<file path="config.mk">
export PLATFORM = asap7
export DESIGN_NAME = clean_status_display_flat
export DESIGN_NICKNAME = d
export VERILOG_FILES = /design/src/rtl/clean_status_display_if.sv /design/src/rtl/clean_status_display.sv /design/src/flat_wrapper.sv
export SDC_FILE = /design/constraint.sdc
export NUM_CORES = 1
export LEC_CHECK = 0
export BUFFER_PORTS_ARGS = -buffer_cell BUFx2_ASAP7_75t_R
export CAP_MARGIN = 0
export CELL_PAD_IN_SITES_DETAIL_PLACEMENT = 1
export CELL_PAD_IN_SITES_GLOBAL_PLACEMENT = 2
export CORE_MARGIN = 0.75
export CORE_UTILIZATION = 25
export CORNER = TC
export CTS_BUF_LIST = BUFx4_ASAP7_75t_R BUFx8_ASAP7_75t_R
export DETAILED_ROUTE_END_ITERATION = 6
export GPL_TIMING_DRIVEN = 0
export PLACE_DENSITY_LB_ADDON = 0.1
export SETUP_SLACK_MARGIN = 50.0
export SLEW_MARGIN = 15
export SYNTH_ARGS = -nofsm -noshare
export SYNTH_HDL_FRONTEND = slang
export SYNTH_SLANG_ARGS = --single-unit
export TNS_END_PERCENT = 10
</file>
<file path="constraint.sdc">
# times in ps, capacitances in fF
create_clock -name clk -period 955 [get_ports clk]
set_input_delay 191 -clock clk [delete_from_list [all_inputs] [get_ports clk]]
set_output_delay 191 -clock clk [all_outputs]
set_load 3 [all_outputs]
</file>
<file path="src/rtl/clean_status_display_if.sv">
// Status/display bundle between the self-clean controller, this driver and the board pins.
// Ports: cleaning/countdown/done come from the controller; seg_out/seg_en/buzzer go to the pins.
// slave = the display driver, master = whoever supplies status and watches the pins.
interface clean_status_display_if;
  logic       cleaning;
  logic [7:0] countdown;
  logic       done;
  logic [7:0] seg_out;
  logic [3:0] seg_en;
  logic       buzzer;

  modport master (output cleaning, countdown, done, input seg_out, seg_en, buzzer);
  modport slave  (input cleaning, countdown, done, output seg_out, seg_en, buzzer);
endinterface

</file>
<file path="src/rtl/clean_status_display.sv">
// Self-clean display/alert driver: shows remaining time as M.SS on a 4-digit muxed display,
// flashes "donE" with the buzzer on completion. Ports: clk, rst (async, active high), bus (slave).
// Latency: 3 cycles from cleaning/done edge to mode change, <=14 cycles from countdown to digits.
// No backpressure; outputs are free-running.
module clean_status_display #(
  parameter int CLK_HZ      = 100_000_000,
  parameter int SCAN_HZ     = 1000,
  parameter int BLINK_HZ    = 2,
  parameter int DONE_SHOW_S = 5
) (
  input logic                   clk,
  input logic                   rst,
  clean_status_display_if.slave bus
);
  localparam int SCAN_DIV = CLK_HZ / SCAN_HZ;
  localparam int HALF_DIV = CLK_HZ / (2 * BLINK_HZ);
  localparam int SHOW_DIV = DONE_SHOW_S * CLK_HZ;
  localparam int SCAN_W   = $clog2(SCAN_DIV + 1);
  localparam int HALF_W   = $clog2(HALF_DIV + 1);
  localparam int SHOW_W   = $clog2(SHOW_DIV + 1);

  localparam logic [1:0] ST_BLANK = 2'd0;
  localparam logic [1:0] ST_RUN   = 2'd1;
  localparam logic [1:0] ST_DONE  = 2'd2;

  // ---------------- input synchronisation ----------------
  logic [1:0] clean_sy, done_sy;
  logic       done_prev;
  logic [7:0] cd_s1, cd_s2, cd_prev, cd_hold;
  logic       clean_s, done_rise, cd_load;

  assign clean_s   = clean_sy[1];
  assign done_rise = done_sy[1] & ~done_prev;
  // A new countdown is taken only once it has been seen on two consecutive synced samples.
  assign cd_load   = (cd_s2 == cd_prev) && (cd_s2 != cd_hold);

  always_ff @(posedge clk or posedge rst) begin
    if (rst) begin
      clean_sy  <= '0;
      done_sy   <= '0;
      done_prev <= 1'b0;
      cd_s1     <= '0;
      cd_s2     <= '0;
      cd_prev   <= '0;
      cd_hold   <= '0;
    end else begin
      clean_sy  <= {clean_sy[0], bus.cleaning};
      done_sy   <= {done_sy[0], bus.done};
      done_prev <= done_sy[1];
      cd_s1     <= bus.countdown;
      cd_s2     <= cd_s1;
      cd_prev   <= cd_s2;
      if (cd_load) cd_hold <= cd_s2;
    end
  end

  // ---------------- mode FSM ----------------
  logic [1:0]        state, nxt;
  logic [SHOW_W-1:0] show_cnt;
  logic [HALF_W-1:0] blink_cnt;
  logic              blink_on, show_end, enter_run, enter_done, show_restart;

  assign show_end = (show_cnt == SHOW_W'(SHOW_DIV - 1));

  // Priority everywhere: cleaning high > done edge > timeout.
  always_comb begin
    nxt = state;
    case (state)
      ST_BLANK: if (clean_s) nxt = ST_RUN; else if (done_rise) nxt = ST_DONE;
      ST_RUN:   if (!clean_s) nxt = done_rise ? ST_DONE : ST_BLANK;
      ST_DONE:  if (clean_s) nxt = ST_RUN; else if (!done_rise && show_end) nxt = ST_BLANK;
      default:  nxt = ST_BLANK;
    endcase
  end

  assign enter_run    = (nxt == ST_RUN) && (state != ST_RUN);
  assign enter_done   = (nxt == ST_DONE) && (state != ST_DONE);
  assign show_restart = enter_done || ((state == ST_DONE) && (nxt == ST_DONE) && done_rise);

  always_ff @(posedge clk or posedge rst) begin
    if (rst) begin
      state     <= ST_BLANK;
      show_cnt  <= '0;
      blink_cnt <= '0;
      blink_on  <= 1'b0;
    end else begin
      state <= nxt;
      if (show_restart) show_cnt <= '0;
      else if ((state == ST_DONE) && !show_end) show_cnt <= show_cnt + 1'b1;
      // Blink always starts with the on half when DONE_SHOW is entered.
      if (enter_done) begin
        blink_cnt <= '0;
        blink_on  <= 1'b1;
      end else if (blink_cnt == HALF_W'(HALF_DIV - 1)) begin
        blink_cnt <= '0;
        blink_on  <= ~blink_on;
      end else begin
        blink_cnt <= blink_cnt + 1'b1;
      end
    end
  end

  // ---------------- seconds -> M, S tens, S ones ----------------
  // Subtract 60 while possible, then 10; the remainder is the ones digit.
  // Display registers are only written on completion so a half-done result is never shown.
  logic       busy;
  logic [7:0] rem;
  logic [2:0] m_acc, t_acc, disp_m, disp_t;
  logic [3:0] disp_o;

  always_ff @(posedge clk or posedge rst) begin
    if (rst) begin
      busy   <= 1'b0;
      rem    <= '0;
      m_acc  <= '0;
      t_acc  <= '0;
      disp_m <= '0;
      disp_t <= '0;
      disp_o <= '0;
    end else if (cd_load || enter_run) begin
      busy  <= 1'b1;
      rem   <= cd_load ? cd_s2 : cd_hold;
      m_acc <= '0;
      t_acc <= '0;
    end else if (busy) begin
      if (rem >= 8'd60) begin
        rem   <= rem - 8'd60;
        m_acc <= m_acc + 3'd1;
      end else if (rem >= 8'd10) begin
        rem   <= rem - 8'd10;
        t_acc <= t_acc + 3'd1;
      end else begin
        busy   <= 1'b0;
        disp_m <= m_acc;
        disp_t <= t_acc;
        disp_o <= rem[3:0];
      end
    end
  end

  // ---------------- scan and output registers ----------------
  function automatic logic [7:0] seg_code(input logic [3:0] d);
    case (d)
      4'd0: return 8'h3F;  4'd1: return 8'h06;  4'd2: return 8'h5B;  4'd3: return 8'h4F;
      4'd4: return 8'h66;  4'd5: return 8'h6D;  4'd6: return 8'h7D;  4'd7: return 8'h07;
      4'd8: return 8'h7F;  4'd9: return 8'h6F;
      default: return 8'h00;
    endcase
  endfunction

  logic [SCAN_W-1:0] scan_cnt;
  logic [1:0]        scan_idx;
  logic [7:0]        pat, seg_out_r;
  logic [3:0]        seg_en_r;
  logic              buzzer_r, lit;

  assign lit = (state == ST_RUN) || ((state == ST_DONE) && blink_on);

  always_comb begin
    pat = 8'h00;
    if (state == ST_DONE) begin
      case (scan_idx)
        2'd3:    pat = 8'h5E;
        2'd2:    pat = 8'h5C;
        2'd1:    pat = 8'h54;
        default: pat = 8'h79;
      endcase
    end else begin
      case (scan_idx)
        2'd3:    pat = seg_code(4'd0);
        2'd2:    pat = seg_code({1'b0, disp_m}) | 8'h80;  // dp doubles as the colon
        2'd1:    pat = seg_code({1'b0, disp_t});
        default: pat = seg_code(disp_o);
      endcase
    end
  end

  always_ff @(posedge clk or posedge rst) begin
    if (rst) begin
      scan_cnt  <= '0;
      scan_idx  <= '0;
      seg_out_r <= '0;
      seg_en_r  <= '0;
      buzzer_r  <= 1'b0;
    end else begin
      if (scan_cnt == SCAN_W'(SCAN_DIV - 1)) begin
        scan_cnt <= '0;
        scan_idx <= scan_idx + 2'd1;
      end else begin
        scan_cnt <= scan_cnt + 1'b1;
      end
      seg_en_r  <= lit ? (4'b0001 << scan_idx) : 4'b0000;
      seg_out_r <= lit ? pat : 8'h00;
      buzzer_r  <= (state == ST_DONE) && blink_on;
    end
  end

  assign bus.seg_out = seg_out_r;
  assign bus.seg_en  = seg_en_r;
  assign bus.buzzer  = buzzer_r;
endmodule

</file>
<file path="src/flat_wrapper.sv">
// flat-port wrapper written by rule: the top's interface ports become plain ports
module clean_status_display_flat 
#(
  parameter int CLK_HZ      = 100_000_000,
  parameter int SCAN_HZ     = 1000,
  parameter int BLINK_HZ    = 2,
  parameter int DONE_SHOW_S = 5
)
  (clk, rst, bus_cleaning, bus_countdown, bus_done, bus_seg_out, bus_seg_en, bus_buzzer);
  clean_status_display_if bus_i ();
  input logic clk;
  input logic rst;
  input wire logic [$bits(bus_i.cleaning)-1:0] bus_cleaning;
  input wire logic [$bits(bus_i.countdown)-1:0] bus_countdown;
  input wire logic [$bits(bus_i.done)-1:0] bus_done;
  output wire logic [$bits(bus_i.seg_out)-1:0] bus_seg_out;
  output wire logic [$bits(bus_i.seg_en)-1:0] bus_seg_en;
  output wire logic [$bits(bus_i.buzzer)-1:0] bus_buzzer;
  assign bus_i.cleaning = bus_cleaning;
  assign bus_i.countdown = bus_countdown;
  assign bus_i.done = bus_done;
  assign bus_seg_out = bus_i.seg_out;
  assign bus_seg_en = bus_i.seg_en;
  assign bus_buzzer = bus_i.buzzer;
  clean_status_display #(.CLK_HZ(CLK_HZ), .SCAN_HZ(SCAN_HZ), .BLINK_HZ(BLINK_HZ), .DONE_SHOW_S(DONE_SHOW_S)) u_core (.clk(clk), .rst(rst), .bus(bus_i));
endmodule
</file>
-- Yosys cells after proc, flatten, opt, wreduce, memory -nomap -nowiden
Memories as Yosys holds them, arrays and structs flattened.
Cells that the tools add are included.
- register bits: 151
- latch bits: 0
- RAM bits: 0
- memory bits (read-only): 224
- input bits: 12
- output and inout bits: 13
- word-level logic and storage cells: 117
- memories: 3
- memory list (memory ; words ; width ; rd ports ; clocked after Yosys merged registers in ; write ports ; line ; text):
    (no name shown) ; 16 ; 7 ; 1 ; 0 ; 0 ; clean_status_display.sv:143 ; case (d)
    (no name shown) ; 8 ; 7 ; 1 ; 0 ; 0 ; clean_status_display.sv:143 ;
    (no name shown) ; 8 ; 7 ; 1 ; 0 ; 0 ; clean_status_display.sv:143 ;
- $add $sub $neg: 8
- $mul: 0
- div/mod/pow operators: 0
- order comparisons: 2
- equality and inequality tests: 15
- shift operators: 1
- muxes and demuxes: 35
- bitwise operators: 6
- reduce and logical (&&, ||, !) cells: 24
- operators by type and width (cell ; count):
    $mux W29 ; 2
    $mux W8 ; 7
    $mux W25 ; 2
    $add A29 B1 Y29 const B ; 1
    $eq A29 B29 Y1 const B ; 1
    $add A25 B1 Y25 const B ; 1
    $eq A25 B25 Y1 const B ; 1
    $pmux W8 S3 ; 1
    $mux W3 ; 7
    $pmux W6 S3 ; 1
    $add A17 B1 Y17 const B ; 1
    $eq A17 B17 Y1 const B ; 1
    $mux W17 ; 1
    $mux W2 ; 6
    $reduce_bool A2 Y1 ; 5
    $eq A2 B2 Y1 const B ; 4
    $eq A8 B8 Y1 ; 1
    $ge A8 B4 Y1 const B ; 1
    $ge A8 B6 Y1 const B ; 1
    $logic_and A1 B1 Y1 ; 8
    $ne A8 B8 Y1 ; 1
    $sub A8 B4 Y8 const B ; 1
    $sub A8 B6 Y8 const B ; 1
    $add A3 B1 Y3 const B ; 2
    17 further kinds ; 33

-- Longest topological paths before layout
- depth in word-level cells: 12
- depth in mapped cells: 8

-- Least setup slack after synthesis
OpenSTA, ideal clock, no wires.
- path type: reg-to-reg
- start point: reg u_core.blink_cnt[0]
- end point: reg u_core.blink_cnt[22]
- setup time: 18.5 ps
- arrival: 351.5 ps
- required time: 936.5 ps
- path slack: 585.0 ps
- cell stages (with the launch flop): 8
- buffers on the path: 1
- cell sequence: DFFASRHQNx1 -> OR5x1 -> BUFx3 -> OR5x1 -> OR3x2 -> OR4x1 -> XOR2x2 -> AND2x4
- word-level cells in the longest chain between the ends: 3
- ends and longest elaborated chain (item ; line ; text):
    start, declared ; clean_status_display.sv:60 ; logic [HALF_W-1:0] blink_cnt;
    start signal, assigned ; clean_status_display.sv:98 ; blink_cnt <= blink_cnt + 1'b1;
    $add A25 B1 Y25 / $eq A25 B25 Y1 (equally long branches) ; clean_status_display.sv:98, clean_status_display.sv:94 ;
    $mux W25 (*) ; clean_status_display.sv:94 ; end else if (blink_cnt == HALF_W'(HALF_DIV - 1)) begin
    $mux W25 (*) ; clean_status_display.sv:91 ; if (enter_done) begin
Mark *: on every way between the ends. The rest lies on a longest branch, timed or not.
A chain may end at the register's enable or synchronous reset.

-- Worst setup path after layout
Ends and elaborated chain as after synthesis.

==> impl_metrics.ini <==
[worst_setup_path]
arrival_ps = 464
cpMaxStageDelayCell = DFFASRHQNx1
worstSetupStartpoint = u_core.blink_cnt[0]
critPathRequiredTime_ps = 1022
cp_max_fo = 7
crit_chain = OR5x1 > BUFx3 > OR5x1 > OR3x2 > OR4x1 > XOR2x2 > AND2x4
start_kind = flip-flop
crit_type = flip-flop to flip-flop
r2r_start = u_core.blink_cnt[0]
crit_top_cell = OR5x1
crit_path_end_kind = flip-flop
cp_slowest_stage_delay_ps = 77

[final_layout]
antenna_cells = 0
stdcell_area_um2 = 131
fin_nets = 941
nFillCells = 2340
fin_cells = 1097
drive_above_1_share_pct = 28.2
area_growth_pct = 16.2

[place]
port_buffers = 24
pre_cts_ws_ps = 563
globalplace.congestion = 0.523
placed_area_um2 = 127
hpwl_um = 1530
dp_cells = 1066

[floorplan]
dieArea_um2 = 516
rows = 78
die_h_um = 22.7
ios = 25
initial_core_util_pct = 25.2
core_area_um2 = 446
die_w_um = 22.7

[logic_synthesis]
yosysTopAreaCell = DFFASRHQNx1
ys_warn_count = 1
synth_common_cells = DFFASRHQNx1, INVx1, AND3x1
netlist_instances = 733
syn_area_per_cell_um2 = 0.154
yosysMostFrequentCell = DFFASRHQNx1
yosysSeqAreaShare_pct = 50.9
async_flop_share_pct = 100
synth_seq_cells = 151
synth.top_cell.area_share_pct = 50.9
synth_area_leaders = DFFASRHQNx1, XNOR2x2, AND3x1
synth_flop_cell = DFFASRHQNx1
syn_area_um2 = 113
synth_cell_types = 37

[clock_network]
htree_levels = 4
cts_tree = done
cts_setup_buffers = 0
cts-root-buf = BUFx4
ctsHoldBuffers = 0
clock_path_buffers = 2
clkTransAtPathRegs_ps = 18
ctsResizeCount = 0
numCtsBuffers = 17
clock_sinks = 151
clk_latency_ps = 86

[drt]
drt_drc_violations_left = 0
drt_iter0_markers = 171
vias = 6880
via_per_inst = 6.27
wirelength_um = 2180
detail-route-antenna-nets = 0
first_pass_iters = 4
wl_per_cell_um = 1.99

[global_route]
grt_pass1_vias = 6603
grt_usage_pct = 5.53
grt_overflow = 0
grt_pass1_wl_um = 3460
grt_max_degree = 47

[power_and_ir_drop]
irDropWorstVdd_mv = 1.36
leakage_nw = 89.4
power_density_nw_per_um2 = 3970

[sta]
rsz0062_at_grt = false
max_freq_mhz = 2520
fin_setup_tns_ps = 0
drv_slew = 0
setup_violations = 0
slew-limit-headroom_pct = 72.2
layout_min_cycle_time_ps = 397
final_hold_viol_count = 0
finClkSkew_ps = 4.88
setup_ws_ps = 558
tightest_slew_ps = 88.9
post-route-period-util_pct = 41.5

[job]
max-cap-violations = 0

[min_path]
worstHoldStart = u_core.cd_s1[2]
hold_path.class = flip-flop to flip-flop

[outcome]
run_status = complete, no violations
worst max-delay path, delay by kind of cell (launching register included):
family | cells | cell delay (ps)
and+or+nand+nor | 5 | 235
buffers and inverters | 1 | 26
xor gates and xnor gates | 1 | 38
DFF | 1 | 77
routing by layer:
layer / up-vias / GRT usage (%) / part of all wire, % / wire length [um]
M1: 2680 / - / - / -
M2: 4041 / 12.6 / 45 / 984
M3: 123 / 10.6 / 49 / 1060
M4: 36 / 2.17 / 3.8 / 82
M5: 0 / 1.87 / 2.1 / 46
M6: 0 / 0 / 0 / 0
M7: - / 0 / 0 / 0
power breakdown:
| group | internal [mW] | total, mW | switching, mW | leakage [nW] |
|---|---|---|---|---|
| combinational | 0.0961 | 0.188 | 0.0919 | 60.4 |
| clock | 0.0656 | 0.140 | 0.0742 | 5.16 |
| sequential | 0.169 | 0.191 | 0.0225 | 23.8 |
stage by stage:
step	util [%]	power (mW)	hold WS, ps
2_1_floorplan	-	0.358	46.6
3_3_place_gp	28.1	0.384	46.9
3_5_place_dp	28.4	0.384	47.3
4_1_cts	29.3	0.527	43.8
5_1_grt	29.3	0.545	44.2
6_report	29.3	0.519	43.0
sequential cells by signal (all words and copies together), names as in the netlist, 3 cells and up:
name / count
u_core.rem: 8
u_core.cd_s1: 8
u_core.disp_o: 4
u_core.disp_t: 3
u_core.m_acc: 3
u_core.show_cnt: 29
u_core.scan_cnt: 17
u_core.cd_s2: 8
u_core.bus.seg_out: 8
u_core.bus.seg_en: 4
u_core.t_acc: 3
u_core.blink_cnt: 25
u_core.cd_hold: 8
u_core.disp_m: 3
u_core.cd_prev: 8
area by class of cell:
type | instances | area (um2) | share of cell area (%)
tie cells | 151 | 6.60 | 5.05
inverters | 99 | 4.37 | 3.34
well taps | 156 | 4.55 | 3.48
plain buffers | 29 | 2.13 | 1.63
clock buffers | 18 | 3.00 | 2.30
clock inverters | 13 | 1.01 | 0.769
repair buffers | 27 | 3.06 | 2.34
flip-flops and latches | 151 | 57.2 | 43.8
multi-input cells | 453 | 48.8 | 37.3
logic make-up after synthesis:
kind of cell,share of synthesized area (%)
other cells,0.0389
flops,50.9
buf+inv,5.74
xor+xnor,8.56
fa+ha+maj,0.233
compound gates,12.0
simple gates,22.5
final timing paths:
| path | to | slack, ps | cells past startpoint |
|---|---|---|---|
| setup reg to reg | u_core.blink_cnt[22] | 558 | 7 |
| setup / recovery | u_core.blink_cnt[22] | 558 | 7 |
| min in group asynchronous | u_core.cd_s2[2] | 117 | 2 |
| hold / removal | u_core.cd_s2[2] | 43 | 1 |
| max in group asynchronous | u_core.bus.seg_out[1] | 699 | 4 |
| hold reg to reg | u_core.cd_s2[2] | 43 | 1 |
cell usage in the layout (no fill, tap or decap), drive strengths merged, types with 19 or more instances in the layout:
master / instances
XNOR2: 38
BUF: 74
DFFASRHQN: 151
OA21: 27
AND3: 57
AND2: 49
OR4: 21
OR3: 21
INV: 112
TIEHI: 151
XOR2: 22
AO21: 29
OAI21: 20
OR2: 19
NAND2: 53
Note: power is estimated with default switching activity, not from simulation.
